==> src/rtl/dither_pkg.sv <==
`default_nettype none
// ============================================================================
// dither_pkg: shared state, slot and neighbour-offset definitions. Rev 1.0
// ============================================================================
package dither_pkg;

  typedef enum logic [3:0] {
    IDLE   = 4'd0,
    LOAD   = 4'd1,
    D_SEL  = 4'd2,
    D_RD   = 4'd3,
    D_WAIT = 4'd4,
    D_WR   = 4'd5,
    U_RD   = 4'd6,
    U_WAIT = 4'd7,
    U_OUT  = 4'd8,
    DONE   = 4'd9
  } seq_state_t;

  typedef logic [2:0] slot_t;

  localparam int c_ADJ_PIXELS = 4;
  localparam int c_NUM_SLOTS  = c_ADJ_PIXELS + 1;

  localparam slot_t c_SLOT_SELF = 3'd0;
  localparam slot_t c_SLOT_E    = 3'd1;
  localparam slot_t c_SLOT_SW   = 3'd2;
  localparam slot_t c_SLOT_S    = 3'd3;
  localparam slot_t c_SLOT_SE   = 3'd4;

  // Offsets of each slot relative to the pixel being dithered.
  localparam int c_DX [c_NUM_SLOTS] = '{0, 1, -1, 0, 1};
  localparam int c_DY [c_NUM_SLOTS] = '{0, 0,  1, 1, 1};

endpackage
`default_nettype wire

==> src/rtl/neighbour_addr_gen.sv <==
`default_nettype none
// ============================================================================
// neighbour_addr_gen: picks the lowest remaining valid slot and its address. Rev 1.0
// ============================================================================
module neighbour_addr_gen
  import dither_pkg::*;
#(
  parameter int IMAGEX           = 64,
  parameter int IMAGEY           = 64,
  parameter int IMAGE_ADDR_WIDTH = 12,
  parameter int XW               = 6,
  parameter int YW               = 6
) (
  input  logic [XW-1:0]               i_x,
  input  logic [YW-1:0]               i_y,
  input  logic [c_NUM_SLOTS-1:0]      i_issued,
  output slot_t                       o_slot,
  output logic [IMAGE_ADDR_WIDTH-1:0] o_addr,
  output logic                        o_none
);

  logic [c_NUM_SLOTS-1:0] w_valid;
  logic [c_NUM_SLOTS-1:0] w_remain;

  always_comb begin
    w_valid              = '0;
    w_valid[c_SLOT_SELF] = 1'b1;
    w_valid[c_SLOT_E]    = (int'(i_x) < IMAGEX - 1);
    w_valid[c_SLOT_SW]   = (i_x != '0) && (int'(i_y) < IMAGEY - 1);
    w_valid[c_SLOT_S]    = (int'(i_y) < IMAGEY - 1);
    w_valid[c_SLOT_SE]   = (int'(i_x) < IMAGEX - 1) && (int'(i_y) < IMAGEY - 1);
    w_remain             = w_valid & ~i_issued;

    o_slot = c_SLOT_SELF;
    o_none = 1'b1;
    for (int s = c_NUM_SLOTS - 1; s >= 0; s--) begin
      if (w_remain[s]) begin
        o_slot = slot_t'(s);
        o_none = 1'b0;
      end
    end

    o_addr = IMAGE_ADDR_WIDTH'((int'(i_y) + c_DY[o_slot]) * IMAGEX + int'(i_x) + c_DX[o_slot]);
  end

endmodule
`default_nettype wire

==> src/rtl/dither_frame_sequencer.sv <==
`default_nettype none
// ============================================================================
// dither_frame_sequencer: LOAD / DITHER / UNLOAD frame controller on RAM port A. Rev 1.0
// ============================================================================
module dither_frame_sequencer
  import dither_pkg::*;
#(
  parameter int IMAGEX           = 64,
  parameter int IMAGEY           = 64,
  parameter int IMAGE_SIZE       = IMAGEX * IMAGEY,
  parameter int IMAGE_ADDR_WIDTH = $clog2(IMAGE_SIZE),
  parameter int RGB_SIZE         = 8,
  parameter int ADJ_PIXELS       = 4
) (
  input  logic                        clk,
  input  logic                        rst,
  input  logic                        start,
  input  logic                        MCU_TX_RDY,
  input  logic [RGB_SIZE-1:0]         mcu_byte,
  input  logic [RGB_SIZE-1:0]         ram_q_a,
  input  logic [RGB_SIZE-1:0]         dp_q,
  input  logic                        out_ready,
  output logic [IMAGE_ADDR_WIDTH-1:0] addr_a,
  output logic [RGB_SIZE-1:0]         data_a,
  output logic                        wren_a,
  output logic [IMAGE_ADDR_WIDTH-1:0] png_idx,
  output logic                        dp_capture,
  output logic [2:0]                  dp_slot,
  output logic [RGB_SIZE-1:0]         out_data,
  output logic                        out_valid,
  output logic                        busy,
  output logic                        done
);

  localparam int c_XW = (IMAGEX > 1) ? $clog2(IMAGEX) : 1;
  localparam int c_YW = (IMAGEY > 1) ? $clog2(IMAGEY) : 1;
  localparam logic [c_XW-1:0]             c_XMAX   = c_XW'(IMAGEX - 1);
  localparam logic [c_YW-1:0]             c_YMAX   = c_YW'(IMAGEY - 1);
  localparam logic [c_XW-1:0]             c_X_ONE  = c_XW'(1);
  localparam logic [c_YW-1:0]             c_Y_ONE  = c_YW'(1);
  localparam logic [IMAGE_ADDR_WIDTH-1:0] c_A_ONE  = IMAGE_ADDR_WIDTH'(1);
  localparam logic [IMAGE_ADDR_WIDTH-1:0] c_A_LAST = IMAGE_ADDR_WIDTH'(IMAGE_SIZE - 1);
  localparam logic [ADJ_PIXELS:0]         c_ISSUED_SELF = {{ADJ_PIXELS{1'b0}}, 1'b1};

  seq_state_t                  r_state;
  logic [c_XW-1:0]             r_x;
  logic [c_YW-1:0]             r_y;
  logic [ADJ_PIXELS:0]         r_issued;
  slot_t                       r_slot;
  logic [IMAGE_ADDR_WIDTH-1:0] r_pix_addr;
  logic [IMAGE_ADDR_WIDTH-1:0] r_u_idx;
  logic [IMAGE_ADDR_WIDTH-1:0] r_addr;
  logic [RGB_SIZE-1:0]         r_data;
  logic                        r_wren;
  logic [IMAGE_ADDR_WIDTH-1:0] r_png_idx;
  logic                        r_dp_capture;
  slot_t                       r_dp_slot;
  logic [RGB_SIZE-1:0]         r_out_data;
  logic                        r_out_valid;
  logic                        r_busy;
  logic                        r_done;

  slot_t                       w_gen_slot;
  logic [IMAGE_ADDR_WIDTH-1:0] w_gen_addr;
  logic                        w_gen_none;
  logic                        w_last_pixel;

  neighbour_addr_gen #(
    .IMAGEX           (IMAGEX),
    .IMAGEY           (IMAGEY),
    .IMAGE_ADDR_WIDTH (IMAGE_ADDR_WIDTH),
    .XW               (c_XW),
    .YW               (c_YW)
  ) u_neighbour_addr_gen (
    .i_x      (r_x),
    .i_y      (r_y),
    .i_issued (r_issued),
    .o_slot   (w_gen_slot),
    .o_addr   (w_gen_addr),
    .o_none   (w_gen_none)
  );

  assign w_last_pixel = (r_x == c_XMAX) && (r_y == c_YMAX);

  always_ff @(posedge clk) begin
    if (rst) begin
      r_state      <= IDLE;
      r_x          <= '0;
      r_y          <= '0;
      r_issued     <= '0;
      r_slot       <= c_SLOT_SELF;
      r_pix_addr   <= '0;
      r_u_idx      <= '0;
      r_addr       <= '0;
      r_data       <= '0;
      r_wren       <= 1'b0;
      r_png_idx    <= '0;
      r_dp_capture <= 1'b0;
      r_dp_slot    <= c_SLOT_SELF;
      r_out_data   <= '0;
      r_out_valid  <= 1'b0;
      r_busy       <= 1'b0;
      r_done       <= 1'b0;
    end else begin
      r_wren       <= 1'b0;
      r_dp_capture <= 1'b0;
      case (r_state)
        IDLE, DONE: begin
          if (start) begin
            r_state   <= LOAD;
            r_png_idx <= '0;
            r_done    <= 1'b0;
            r_busy    <= 1'b1;
          end
        end
        LOAD: begin
          if (MCU_TX_RDY) begin
            r_wren <= 1'b1;
            r_addr <= r_png_idx;
            r_data <= mcu_byte;
            if (r_png_idx == c_A_LAST) begin
              r_png_idx  <= '0;
              r_state    <= D_SEL;
              r_x        <= '0;
              r_y        <= '0;
              r_issued   <= '0;
              r_pix_addr <= '0;
            end else begin
              r_png_idx <= r_png_idx + c_A_ONE;
            end
          end
        end
        // Slot selection folds into the write cycle so skipped slots cost nothing.
        D_SEL, D_WR: begin
          if (!w_gen_none) begin
            r_state              <= D_RD;
            r_addr               <= w_gen_addr;
            r_slot               <= w_gen_slot;
            r_issued[w_gen_slot] <= 1'b1;
          end else if (w_last_pixel) begin
            r_state <= U_RD;
            r_addr  <= '0;
            r_u_idx <= '0;
          end else begin
            if (r_x == c_XMAX) begin
              r_x <= '0;
              r_y <= r_y + c_Y_ONE;
            end else begin
              r_x <= r_x + c_X_ONE;
            end
            r_pix_addr <= r_pix_addr + c_A_ONE;
            r_addr     <= r_pix_addr + c_A_ONE;
            r_slot     <= c_SLOT_SELF;
            r_issued   <= c_ISSUED_SELF;
            r_state    <= D_RD;
          end
        end
        D_RD: begin
          r_state      <= D_WAIT;
          r_dp_capture <= 1'b1;
          r_dp_slot    <= r_slot;
        end
        D_WAIT: begin
          r_state <= D_WR;
          r_wren  <= 1'b1;
          r_data  <= dp_q;
        end
        U_RD: r_state <= U_WAIT;
        U_WAIT: begin
          r_state     <= U_OUT;
          r_out_valid <= 1'b1;
          r_out_data  <= ram_q_a;
        end
        U_OUT: begin
          if (out_ready) begin
            r_out_valid <= 1'b0;
            if (r_u_idx == c_A_LAST) begin
              r_state <= DONE;
              r_done  <= 1'b1;
              r_busy  <= 1'b0;
            end else begin
              r_u_idx <= r_u_idx + c_A_ONE;
              r_addr  <= r_u_idx + c_A_ONE;
              r_state <= U_RD;
            end
          end
        end
        default: r_state <= IDLE;
      endcase
    end
  end

  assign addr_a     = r_addr;
  assign data_a     = r_data;
  assign wren_a     = r_wren;
  assign png_idx    = r_png_idx;
  assign dp_capture = r_dp_capture;
  assign dp_slot    = r_dp_slot;
  assign out_data   = r_out_data;
  assign out_valid  = r_out_valid;
  assign busy       = r_busy;
  assign done       = r_done;

endmodule
`default_nettype wire

==> config.mk <==
export PLATFORM = asap7
export DESIGN_NAME = dither_frame_sequencer
export DESIGN_NICKNAME = d
export VERILOG_FILES = /design/src/rtl/dither_pkg.sv /design/src/rtl/neighbour_addr_gen.sv /design/src/rtl/dither_frame_sequencer.sv
export SDC_FILE = /design/constraint.sdc
export NUM_CORES = 1
export LEC_CHECK = 0
export BUFFER_PORTS_ARGS = -buffer_cell BUFx2_ASAP7_75t_R
export CORE_UTILIZATION = 59
export CORNER = WC
export CTS_CLUSTER_SIZE = 20
export DETAILED_ROUTE_END_ITERATION = 7
export MAX_ROUTING_LAYER = M5
export PLACE_DENSITY = 0.84
export SLEW_MARGIN = 40
export SYNTH_ARGS = -nofsm -noshare
export SYNTH_HDL_FRONTEND = slang
export SYNTH_HIERARCHICAL = 1
export SYNTH_MINIMUM_KEEP_SIZE = 0
export SYNTH_SLANG_ARGS = --single-unit
==> constraint.sdc <==
# times in ps, capacitances in fF
create_clock -name clk -period 965 [get_ports clk]
set_input_delay 96.5 -clock clk [delete_from_list [all_inputs] [get_ports clk]]
set_output_delay 96.5 -clock clk [all_outputs]
set_load 1 [all_outputs]
==> asap7_excerpts/config.mk <==
# Excerpt of asap7/config.mk
# A value set with ?= is a default, which the design's own settings replace.
export DONT_USE_CELLS          = *x1p*_ASAP7* *xp*_ASAP7*
export DONT_USE_CELLS          += SDF* ICG*
export IO_PLACER_H             ?= M4
export IO_PLACER_V             ?= M5
export PLACE_DENSITY ?= 0.60
export MIN_ROUTING_LAYER       ?= M2
export MIN_CLK_ROUTING_LAYER   ?= M4
export MAX_ROUTING_LAYER       ?= M7
==> asap7_excerpts/tech.lef <==
# Excerpt of asap7/lef/asap7_tech_1x_201209.lef
LAYER M2
  TYPE ROUTING ;
  DIRECTION HORIZONTAL ;
  WIDTH 0.018 ;
  PITCH 0.045 0.036 ;
END M2
LAYER M3
  TYPE ROUTING ;
  DIRECTION VERTICAL ;
  PITCH 0.036 ;
  WIDTH 0.018 ;
END M3
LAYER M4
  TYPE ROUTING ;
  DIRECTION HORIZONTAL ;
  PITCH 0.048 ;
  WIDTH 0.024 ;
END M4
LAYER M5
  TYPE ROUTING ;
  DIRECTION VERTICAL ;
  PITCH 0.048 ;
  WIDTH 0.024 ;
END M5
LAYER M6
  TYPE ROUTING ;
  DIRECTION HORIZONTAL ;
  PITCH 0.064 ;
  WIDTH 0.032 ;
END M6
LAYER M7
  TYPE ROUTING ;
  DIRECTION VERTICAL ;
  PITCH 0.064 ;
  WIDTH 0.032 ;
  TYPE ROUTING ;
  DIRECTION VERTICAL ;
END M7
# Excerpt of asap7/lef/asap7sc7p5t_28_R_1x_220121a.lef
SITE asap7sc7p5t
  CLASS CORE ;
  SIZE 0.054 BY 0.270 ;
END asap7sc7p5t
==> asap7_excerpts/setRC.tcl <==
# Excerpt of asap7/setRC.tcl
# kohm/um and fF/um, for estimates until the routed wires are extracted.
set_layer_rc -layer M2 -resistance 4.62311E-02 -capacitance 1.84542E-01
set_layer_rc -layer M3 -resistance 3.63251E-02 -capacitance 1.53955E-01
set_layer_rc -layer M4 -resistance 2.03083E-02 -capacitance 1.89434E-01
set_layer_rc -layer M5 -resistance 1.93005E-02 -capacitance 1.71593E-01
set_layer_rc -layer M6 -resistance 1.18619E-02 -capacitance 1.76146E-01
set_layer_rc -layer M7 -resistance 1.25311E-02 -capacitance 1.47030E-01
set_wire_rc -signal -resistance 3.23151E-02 -capacitance 1.73323E-01
set_wire_rc -clock -resistance 5.13971E-02 -capacitance 1.44549E-01
==> asap7_excerpts/cells.lib <==
/* Excerpt of the cell library that the flow read, with its values unchanged. It holds, for a
   selection of cell families, the type with the most instances after synthesis of the first run.
   Some cells of the worst setup path after layout of the first run are included. Delay tables are
   given for some arcs of that path. The other tables are samples, cut to their first index points.
   All files have the units and conditions of the first. Other cells, attributes and tables are
   omitted. */
/* asap7/lib/NLDM/asap7sc7p5t_AO_RVT_SS_nldm_211120.lib.gz */
library (asap7sc7p5t_AO_RVT_SS_nldm_211120) {
  delay_model : table_lookup;
  capacitive_load_unit (1,ff);
  leakage_power_unit : "1pW";
  time_unit : "1ps";
  voltage_unit : "1V";
  nom_temperature : 100;
  nom_voltage : 0.63;
  operating_conditions (PVT_0P63V_100C) {
    process : 1;
    temperature : 100;
    voltage : 0.63;
  }
  lu_table_template (delay_template_7x7_x1) {
    variable_1 : input_net_transition;
    variable_2 : total_output_net_capacitance;
  }
  cell (AOI211x1_ASAP7_75t_R) {
    area : 0.17496;
    pin (Y) {
      direction : output;
      function : "(!A1 * !B * !C) + (!A2 * !B * !C)";
      max_capacitance : 46.08;
      timing () {
        related_pin : "A2";
        timing_sense : negative_unate;
        timing_type : combinational;
        cell_rise (delay_template_7x7_x1) {
          index_1 ("5, 10, 20, 40, 80, 160, 320");
          index_2 ("0.72, 1.44, 2.88, 5.76, 11.52, 23.04, 46.08");
          values ( \
            "19.8891, 26.8192, 40.5109, 67.8112, 122.302, 231.262, 449.16", \
            "21.149, 28.1344, 41.8912, 69.2048, 123.73, 232.7, 450.575", \
            "23.1876, 30.2298, 44.0555, 71.4558, 125.994, 234.961, 452.88", \
            "26.3225, 33.9116, 47.775, 75.2598, 129.837, 238.821, 456.782", \
            "30.0307, 38.6935, 54.231, 82.2817, 136.908, 246.068, 464.063", \
            "34.0409, 44.6375, 62.8557, 94.8638, 151.365, 260.569, 477.954", \
            "37.0058, 50.6887, 73.6095, 111.53, 175.517, 288.873, 506.501" \
          );
        }
      }
    }
    pin (A1) {
      direction : input;
      capacitance : 0.760731;
    }
    pin (A2) {
      direction : input;
      capacitance : 0.842862;
    }
    pin (B) {
      direction : input;
      capacitance : 0.820116;
    }
    pin (C) {
      direction : input;
      capacitance : 0.904409;
    }
  }
}
/* asap7/lib/NLDM/asap7sc7p5t_INVBUF_RVT_SS_nldm_220122.lib.gz */
library (asap7sc7p5t_INVBUF_RVT_SS_nldm_211120) {
  cell (INVx1_ASAP7_75t_R) {
    area : 0.04374;
    leakage_power () {
      value : 707.158;
    }
    pin (Y) {
      direction : output;
      function : "!A";
      max_capacitance : 46.08;
    }
    pin (A) {
      direction : input;
      capacitance : 0.578766;
    }
  }
}
/* asap7/lib/NLDM/asap7sc7p5t_SEQ_RVT_SS_nldm_220123.lib */
library (asap7sc7p5t_SEQ_RVT_SS_nldm_220123) {
  power_lut_template (passive_power_template_7x1) {
    variable_1 : input_transition_time;
  }
  cell (DFFHQNx1_ASAP7_75t_R) {
    area : 0.2916;
    leakage_power () {
      value : 3148.24;
    }
    pin (QN) {
      direction : output;
      function : "IQN";
      max_capacitance : 46.08;
    }
    pin (CLK) {
      direction : input;
      capacitance : 0.446638;
      internal_power () {
        when : "(!D * !QN)";
        fall_power (passive_power_template_7x1) {
          index_1 ("5, 10, 20");
          values ( \
            "0.451302, 0.449199, 0.445102" \
          );
        }
      }
    }
    pin (D) {
      direction : input;
      capacitance : 0.524726;
    }
    ff (IQN,IQNN) {
      clocked_on : "CLK";
      next_state : "!D";
    }
  }
}
/* asap7/lib/NLDM/asap7sc7p5t_SIMPLE_RVT_SS_nldm_211120.lib.gz */
library (asap7sc7p5t_SIMPLE_RVT_SS_nldm_211120) {
  lu_table_template (delay_template_7x7_x1) {
    variable_1 : input_net_transition;
    variable_2 : total_output_net_capacitance;
  }
  cell (AND3x1_ASAP7_75t_R) {
    area : 0.08748;
    pin (Y) {
      direction : output;
      function : "(A * B * C)";
      max_capacitance : 46.08;
      timing () {
        related_pin : "C";
        timing_sense : positive_unate;
        timing_type : combinational;
        cell_rise (delay_template_7x7_x1) {
          index_1 ("5, 10, 20, 40, 80, 160, 320");
          index_2 ("0.72, 1.44, 2.88, 5.76, 11.52, 23.04, 46.08");
          values ( \
            "34.1671, 40.0659, 50.325, 69.287, 106.292, 179.949, 327.05", \
            "35.3801, 41.2775, 51.5243, 70.4893, 107.495, 181.143, 328.236", \
            "37.4584, 43.3285, 53.571, 72.5493, 109.565, 183.218, 330.315", \
            "41.2338, 47.1267, 57.3482, 76.3289, 113.352, 187.009, 334.128", \
            "47.3412, 53.3992, 63.8947, 83.0765, 120.132, 193.68, 340.797", \
            "56.6691, 63.0106, 73.7099, 93.0475, 130.483, 204.179, 351.303", \
            "70.0145, 76.8904, 88.2058, 107.824, 145.312, 219.354, 366.719" \
          );
        }
      }
    }
    pin (A) {
      direction : input;
      capacitance : 0.548668;
    }
    pin (B) {
      direction : input;
      capacitance : 0.511133;
    }
    pin (C) {
      direction : input;
      capacitance : 0.510343;
    }
  }
  cell (NAND2x1_ASAP7_75t_R) {
    area : 0.08748;
    leakage_power () {
      value : 1019.9;
    }
    pin (Y) {
      direction : output;
      function : "(!A) + (!B)";
      max_capacitance : 46.08;
    }
    pin (A) {
      direction : input;
      capacitance : 0.924899;
    }
    pin (B) {
      direction : input;
      capacitance : 0.924444;
    }
  }
}
== Yosys cells after proc, flatten, opt, wreduce, memory -nomap -nowiden ==
Memories as Yosys holds them, arrays and structs flattened.
Cells that the tools add are included.
Storage, ports and cells
  bits in read-only memories: 512
  register bits after elaboration: 96
  logic and storage cells: 161
  output and inout port bits: 48
  memories kept: 2
  input port bits: 29
Cells by class
  add/sub/neg operators: 8
  reductions and logical operators: 26
  magnitude comparators: 5
  bitwise logic cells: 4
  equality and inequality tests: 25
  mux-type cells: 74
Memory list
  (name not given): words 8, bits a word 32, rd ports 1, clocked after Yosys merged registers in 0, write ports 0, line neighbour_addr_gen.sv:43  | o_addr = IMAGE_ADDR_WIDTH'((int'(i_y) + c_DY[o_slot]) * IMAGEX + int'(i_x) + c_DX[o_slot]);
  (name not given): words 8, bits a word 32, rd ports 1, clocked after Yosys merged registers in 0, write ports 0, line neighbour_addr_gen.sv:43
Operators with widths (number)
  $mux 12: 16
  $pmux 12 s2: 3
  $mux 6: 10
  $add 12x1->12 const B: 3
  $pmux 12 s3: 1
  $pmux 4 s8: 1
  $mux 3: 9
  $eq 12x12->1 const B: 2
  $pmux 6 s2: 2
  $ne 2x2->1 const B: 11
  $mux 4: 5
  $mux 5: 4
  $eq 4x3->1 const B: 4
  $pmux 8 s2: 1
  $reduce_and 4->1: 4
  $mux 1: 15
  $add 12x12->12: 1
  $add 12x7->12: 1
  $add 6x1->6 const B: 2
  $eq 6x6->1 const B: 2
  $lt 6x6->1 const B: 2
  $reduce_bool 2->1: 6
  $pmux 5 s2: 1
  $reduce_and 5->1: 2
  23 further kinds: 34

== Depth between registers and ports, before layout ==
Gate-level depths: netlist of the first run.
  depth after elaboration: 17
  depth in mapped cells: 13
  gate-level depth less buffers: 10

== By module ==
Netlist of the first run, hierarchy kept.
By module, submodules not included
  dither_frame_sequencer: cells an instance 653, seq. area each 27.994 µm², times used 1, area each 79.855 µm²
  neighbour_addr_gen: cells an instance 61, seq. area each 0.000 µm², times used 1, area each 6.940 µm²

== Worst setup path before layout of the first run ==
Ideal clock, no wire load.
  path kind: register to register
  start: register r_y[0]
  end: register r_u_idx[0]
  slack: 259.2 ps
  library setup time: 30.0 ps
  data arrival time: 675.7 ps
  cell stages (with the launch flop): 12
  path through: DFFHQNx1 INVx1 AND4x1 AND3x1 AO31x2 AND3x1 INVx1 OR3x1 AO211x2 BUFx6f OR4x1 NAND2x1
On the way
  cells in the longest elaborated chain, start to end: 10
  elaborated cells on any way between the ends: 14
  classes of those cells: order compare (1); eq/ne (3); mux (5); bitwise (1); reduce/logical (4)
RTL lines
  from (decl): line dither_frame_sequencer.sv:47  | logic [c_YW-1:0] r_y;
  from (signal assigned): line dither_frame_sequencer.sv:147  | r_y <= r_y + c_Y_ONE;
  $lt 6x6->1 (*): line neighbour_addr_gen.sv:29, neighbour_addr_gen.sv:30, neighbour_addr_gen.sv:31
  $logic_and 1x1->1: line neighbour_addr_gen.sv:31  | w_valid[c_SLOT_SE] = (int'(i_x) < IMAGEX - 1) && (int'(i_y) < IMAGEY - 1);
  $and 5x5->5 (*): line neighbour_addr_gen.sv:32  | w_remain = w_valid & ~i_issued;
  $mux 1 (2 in series): line neighbour_addr_gen.sv:37  | if (w_remain[s]) begin
  $mux 1 (*) (3 in series): line neighbour_addr_gen.sv:37
  named net w_gen_none: line dither_frame_sequencer.sv:65  | logic w_gen_none;
  $ne 2x2->1 (no line) (*)
  $reduce_and 5->1 (no line) (*)
  to (signal assigned): line dither_frame_sequencer.sv:182  | r_u_idx <= r_u_idx + c_A_ONE;
  to (decl): line dither_frame_sequencer.sv:51  | logic [IMAGE_ADDR_WIDTH-1:0] r_u_idx;
Mark *: on every way through the listed nets, which the timed path passes. The rest lies on a longest branch.
A chain may end at the register's enable or synchronous reset.

== Final worst setup path of the first run ==
  start: register r_y[0]
  end: register r_u_idx[10]
Same word-level chain as after synthesis.

== The excerpt's cells in the synthesized netlist of the first run ==
Cells by type
  INVx1: number 100, area of all instances 4.374 µm²
  DFFHQNx1: number 96, area of all instances 27.994 µm²
  NAND2x1: number 52, area of all instances 4.549 µm²
  AND3x1: number 29, area of all instances 2.537 µm²
  AOI211x1: number 8, area of all instances 1.400 µm²
  other types (39): number 429, area of all instances 45.942 µm²
  all cells: number 714, area of all instances 86.795 µm²

== Worst setup path after layout of the first run, arc by arc ==
Extracted parasitics: loads include the wires, and delays are computed at the effective capacitance, not at the whole load.
Start of the path
  path kind: register to register
  launch clock arrival: 96.9 ps
Arcs
  DFFHQNx1: timing arc CLK->QN, transitions rise->fall, wire delay to the input 0.0 ps, input transition 40.5 ps, fanout 6, load 4.40 fF, cell delay 112.6 ps
  INVx1: timing arc A->Y, transitions fall->rise, wire delay to the input 0.3 ps, input transition 72.0 ps, fanout 8, load 5.75 fF, cell delay 67.1 ps
  AND4x1: timing arc B->Y, transitions rise->rise, wire delay to the input 0.8 ps, input transition 96.2 ps, fanout 2, load 1.81 fF, cell delay 69.7 ps
  AND3x1: timing arc C->Y, transitions rise->rise, wire delay to the input 0.1 ps, input transition 39.8 ps, fanout 6, load 4.87 fF, cell delay 70.3 ps
  AO31x2: timing arc B->Y, transitions rise->rise, wire delay to the input 0.1 ps, input transition 80.5 ps, fanout 2, load 1.65 fF, cell delay 58.5 ps
  AND3x1: timing arc C->Y, transitions rise->rise, wire delay to the input 0.1 ps, input transition 24.3 ps, fanout 4, load 3.12 fF, cell delay 55.9 ps
  INVx1: timing arc A->Y, transitions rise->fall, wire delay to the input 0.3 ps, input transition 55.1 ps, fanout 8, load 6.13 fF, cell delay 53.3 ps
  OR3x1: timing arc A->Y, transitions fall->fall, wire delay to the input 0.3 ps, input transition 72.0 ps, fanout 4, load 3.38 fF, cell delay 74.0 ps
  AOI211x1: timing arc A2->Y, transitions fall->rise, wire delay to the input 0.1 ps, input transition 47.0 ps, fanout 9, load 6.84 fF, cell delay 86.2 ps
  AND3x1: timing arc A->Y, transitions rise->rise, wire delay to the input 1.2 ps, input transition 167.9 ps, fanout 1, load 0.65 fF, cell delay 64.5 ps
  OA21x2: timing arc A1->Y, transitions rise->rise, wire delay to the input 0.1 ps, input transition 23.1 ps, fanout 1, load 0.58 fF, cell delay 32.7 ps
At the end point
  data arrival time: 845.0 ps
  data required time: 1042.6 ps
  slack: 197.5 ps

==> results.txt, run 1 <==
Finished Layout Cells: 842
Chip height: 14.1 µm
Netlist cell types: 44
Die X-Extent: 14.1 µm
WS Path Type: reg -> reg
Clock tree from TritonCTS: done
Top cell type by total area after synthesis: DFFHQNx1
Max-slew violation count: 0
GPL Wtd Cong: 0.650
Post-Route Setup TNS: 0 ps
Vias/cell: 7.68
Post-synthesis adder-cell area fraction: 0%
Root Buffer: BUFx4
Placed inst area: 91.0 µm²
Xor/xnor cell area share of the yosys netlist: 5.19%
Boundary Pins: 77
Simple-Gate Fraction of Synth Area: 25.0%
Pwr Density: 3650 nW/µm²
Fmax: 1.30 GHz
Initial Util: 60.4%
Clock period minus worst slack: 767 ps
Leakage power: 1.25 µW
Clk_skew: 7.72 ps
Share of cells above drive strength 1: 34.0%
Worst slew pin tran: 168 ps
Cts bufs inserted: 9
Global route overflow: 0
Largest net degree at the start of global routing: 34
Post-Route WL: 1750 µm
Reg clk slew, reported paths: 43 ps
WP data arrival: 845 ps
Post-detail-place hpwl: 1340 µm
PostCTS Resize Cnt: 0
DR pass1 iterations: 4
Final-report hold violation count: 0
Yosys top cell area share: 32.3%
Synth Instances: 714
Count leader, synth: INVx1
Fraction of registers with async set/reset: 0%
# rows: 44
Final setup vio count: 0
Critical Path End Type: register
Drt drc: 0
Fin area: 92.6 µm²
CTS Sinks: 96
Avg Cell Area, Syn: 0.122 µm²
Status: finished, final reports clean
Placed cell count: 829
Vias in the first global route: 5934
H-tree depth: 3
Clock insertion delay at the later pin of the skew report: 98 ps
Seq/Total Area, Yosys: 32.3%
Post-synth top cells: INVx1, DFFHQNx1, NAND2x1
Rel. slew slack: 47.5%
Hold Path Class: in -> reg
ANT nets after route: 0
Top FF cell, synth: DFFHQNx1
Startpoint types: register
DR vias: 6469
GRT Util Overall: 14.2%
Core ar.: 144 µm²
Yosys reg bits: 96
Post-synthesis compound-gate area fraction: 26.0%
Yosys warns: 33
DR iter-0 viols: 158
Final worst-path cycle share: 79.5%
Worst-path fanout max: 9
Post-CTS Setup Repair Bufs: 0
WL/cell: 2.07 µm
Inserted Diodes: 0
Port Buffers: 76
Final core occ: 64.5%
Total die area: 200 µm²
First-pass GRT wire length: 2810 µm
Worst-case vdd ir drop: 0.00124 V
Max Cap Violations: 0
Layout net count: 781
Hold-fix buffers, CTS: 0
Ranking of synthesized cells by area: DFFHQNx1, NAND2x1, INVx1
Synth Cell Area: 86.8 µm²
WP data required: 1043 ps
Area Growth Syn to Fin: 6.72%
Largest family of logic cells by synthesized area: compound AO/OA/AOI/OAI gates
Clock Path Buffers: 2
Post-Syn Nets: 743
RSZ-0062 raised after global routing: false
## cell type report
class,count,area (µm²)
clock buffer,11,1.43
clock inverter,2,0.175
fill,732,51.1
inverter,100,4.39
multi-input combinational,451,48.8
sequential,96,28.0
tap,88,2.57
timing repair buffer,94,7.25
## per-stage QoR
step / worst slack (ps) / hold WS [ps] / total power [µW]
4_1_cts: 214 / 25.2 / 337
2_1_floorplan: 259 / 76.1 / 270
3_5_place_dp: 219 / 79.0 / 287
5_1_grt: 178 / 22.0 / 349
6_report: 198 / 27.1 / 338
3_3_place_gp: 238 / 78.5 / 277
## critical path, stage by stage (launching register included)
cell and delay, ps:
DFFHQNx1 113, INVx1 67, AND4x1 70, AND3x1 70
AO31x2 58, AND3x1 56, INVx1 53, OR3x1 74
AOI211x1 86, AND3x1 65, OA21x2 33
## state kept, by name, indices dropped and copies added (netlist names), 4 cells and up
register,cells
data_a,8
png_idx,12
out_data,8
r_y,6
r_x,6
addr_a,12
r_u_idx,12
r_issued,5
r_pix_addr,12
r_state,4
## cells in the final DEF (no fill, tap or decap), drive strengths merged, types with 13 or more instances in the layout
cell    synthesis  routed
AND3           29      29
NAND2          53      53
DFFHQN         96      96
BUF            67     105
OAI21          13      13
AO21           42      42
AND2           25      25
NOR2           19      19
INV           100     102
XNOR2          14      14
OA211          32      32
OA21           36      36
OR3            45      45
AO32           15      15
XOR2           14      14
AOI21          24      24
OR4            22      22
## metal layers
metal  global-route usage [%]  vias to the layer above  wire length (µm)
M1                          -                     2526                 -
M2                       24.7                     3459               654
M3                       21.8                      405               856
M4                       2.83                       79               166
M5                       3.53                        0                68
M6                          -                        0                 0
M7                          -                        -                 0
## where the power goes
part	internal [µW]	switching (µW)	total (µW)
Combinational	75.5	80.6	157
Clock	23.0	30.0	53.0
Sequential	115	12.2	128
Total	214	123	338
## final timing paths
| path | cells past startpoint | from | slack [ps] | to |
|---|---|---|---|---|
| hold reg to reg | 1 | r_issued[2] | 78 | r_issued[2] |
| setup / recovery | 10 | r_y[0] | 198 | r_u_idx[10] |
| setup reg to reg | 10 | r_y[0] | 198 | r_u_idx[10] |
| hold / removal | 3 | mcu_byte[4] | 27 | data_a[4] |
## logic make-up after synthesis
kind of cell / after synthesis
AO/OA/AOI/OAI: 193
XOR/XNOR: 28
buffers and inverters: 167
flip-flops: 96
AND/OR/NAND/NOR: 230
No activity file was read; power rests on OpenSTA's default activity.
==> run 2: changes to the inputs <==
ABC_AREA = 1   (was unset)
CORE_UTILIZATION = 55   (was 59)
PLACE_DENSITY = 0.82   (was 0.84)
clock period = 660 ps   (was 965 ps; I/O delays follow)
==> run 2 against run 1 <==
- clock skew up 0.91 ps
- clock power up 74%
- synthesized cell count up 22%
- global-route usage down 1.2 points
- die area up 23%
- wire length up 12%
==> results.txt, run 2 <==
Avg Cell Area, Syn: 0.118 µm²
Fraction of registers with async set/reset: 0%
Final setup vio count: 0
Reg clk slew, reported paths: 46 ps
Hold Path Class: in -> reg
Count leader, synth: INVx1
Worst-case vdd ir drop: 0.00149 V
Inserted Diodes: 0
Area Growth Syn to Fin: 10.8%
First-pass GRT wire length: 3210 µm
Max-slew violation count: 0
Status: finished, final reports clean
Ranking of synthesized cells by area: DFFHQNx1, AOI21x1, NOR2x1
Critical Path End Type: register
GRT Util Overall: 13.0%
Reg-to-reg endpoint: addr_a[9]
Final WS setup: 32.5 ps
Die X-Extent: 15.7 µm
CTS Sinks: 96
Synth Instances: 874
Hold path cells: 3
RSZ-0062 raised after global routing: false
# rows: 50
Placed cell count: 1052
Global route overflow: 0
Multi-input gate area: 65.0 µm²
Final worst-path cycle share: 95.1%
ANT nets after route: 0
Pwr Density: 3740 nW/µm²
Yosys warns: 33
Layout net count: 1000
Drt drc: 0
Top cell type by total area after synthesis: DFFHQNx1
DR iter-0 viols: 103
Largest net degree at the start of global routing: 28
WP data required: 736 ps
WL/cell: 1.82 µm
Hold Startpoint: start
Rel. slew slack: 45.8%
Total die area: 246 µm²
Cts bufs inserted: 9
WS Path Type: reg -> reg
Clock insertion delay at the later pin of the skew report: 100 ps
Post-Syn Nets: 903
Clock tree from TritonCTS: done
GPL Wtd Cong: 0.640
Clk_skew: 8.62 ps
Root Buffer: BUFx4
DR vias: 7248
Chip height: 15.7 µm
Boundary Pins: 77
Worst-path fanout max: 7
Top FF cell, synth: DFFHQNx1
WP data arrival: 704 ps
Vias in the first global route: 6883
Worst slew pin tran: 174 ps
Share of cells above drive strength 1: 26.7%
Post-detail-place hpwl: 1580 µm
Leakage power: 1.46 µW
Post-Route Setup TNS: 0 ps
Final hold slack: 9.33 ps
Yosys reg bits: 96
Power, Total: 426 µW
Finished Layout Cells: 1076
Port Buffers: 76
Commonest non-fill, non-tap cell in the layout: INVx1
Core ar.: 184 µm²
Post-Route WL: 1960 µm
Sequential Area: 28.0 µm²
R2r worst-path depth: 17
Fillers: 920
Most frequent cells in the layout: INVx1, BUFx2, NOR2x1, DFFHQNx1, NAND2x1
Netlist cell types: 38
Reg-to-reg startpoint: r_x[0]
H-tree depth: 3
Vias/cell: 6.74
DR pass1 iterations: 4
Synth Cell Area: 103 µm²
Setup slack at placement: 39.0 ps
Post-synth top cells: INVx1, NOR2x1, DFFHQNx1
Final-report hold violation count: 0
Reg2Reg Setup Slack: 32 ps
Seq/Total Area, Yosys: 27.2%
Initial Util: 56.1%
Clock period minus worst slack: 628 ps
Max Cap Violations: 0
Yosys top cell area share: 27.2%
Clock Path Buffers: 2
Startpoint types: register
Fmax: 1.59 GHz
Hold EP: busy
run 2: metrics by stage:
step,instance area [µm²],util [%]
after floorplan,103,-
after global placement,111,60.2
after detailed placement,111,60.5
after CTS,114,62.1
after global routing,114,62.1
final,114,62.1
run 2: logic make-up (layout without fill, tap and decap cells):
kind of cell    after synthesis  after routing  synth area share [%]
simple gates                340            340                  34.8
buf+inv                     188            290                  9.76
xor+xnor                     23             23                  3.61
compound gates              227            227                  24.6
flops                        96             96                  27.2
run 2: worst max-delay path, cell delays in order, from the launching register on:
cell and delay, ps:
DFFHQNx1 88, INVx1 58, NOR2x1 34, NAND2x1 27, OAI21x1 26, AOI21x1 46
NOR3x2 50, NOR2x2 25, NOR2x1 30, NAND2x1 32, NOR2x1 22, XOR2x2 50
INVx1 13, NOR2x1 18, NOR2x1 23, NAND2x1 21, NOR2x1 19, AOI21x1 20
run 2: per-layer routing:
layer / up-vias / GRT usage (%) / routed length [µm]
M7: - / - / 0
M1: 2963 / - / -
M5: 0 / 3.60 / 85
M6: 0 / - / 0
M4: 81 / 1.54 / 140
M3: 347 / 20.3 / 975
M2: 3857 / 22.9 / 754
run 2: worst max path at each step:
stage | startpoint | slack [ps] | end | cells after the start
global placement | r_x[4] | 52 | addr_a[9] | 17
global route | r_x[0] | 0.9 | addr_a[9] | 17
detailed placement | r_x[4] | 39 | addr_a[9] | 17
CTS | r_x[4] | 31 | addr_a[9] | 17
finish | r_x[0] | 32 | addr_a[9] | 17
floorplan | r_x[0] | 28 | r_y[1] | 12
run 2: final cells by class:
type                       instances  share of cell area, %
sequential                        96                   24.5
clock inverter                     5                  0.652
inverter                         159                   6.34
multi-input combinational        590                   56.9
tap                              100                   2.56
timing repair buffer             115                   7.61
clock buffer                      11                   1.37
run 2: power by group:
part	internal [µW]	switching, µW
combinational	58.6	104
clock	40.5	51.6
sequential	162	8.09
run 2: repair_timing:
| item | CTS | global route |
|---|---|---|
| setup buffers | 0 | 0 |
| endpoints found under the setup margin | 0 | 1 |
| hold buffers | 8 | 0 |
| endpoints found under the hold margin | 8 | 0 |
| resized for setup | 0 | 1 |
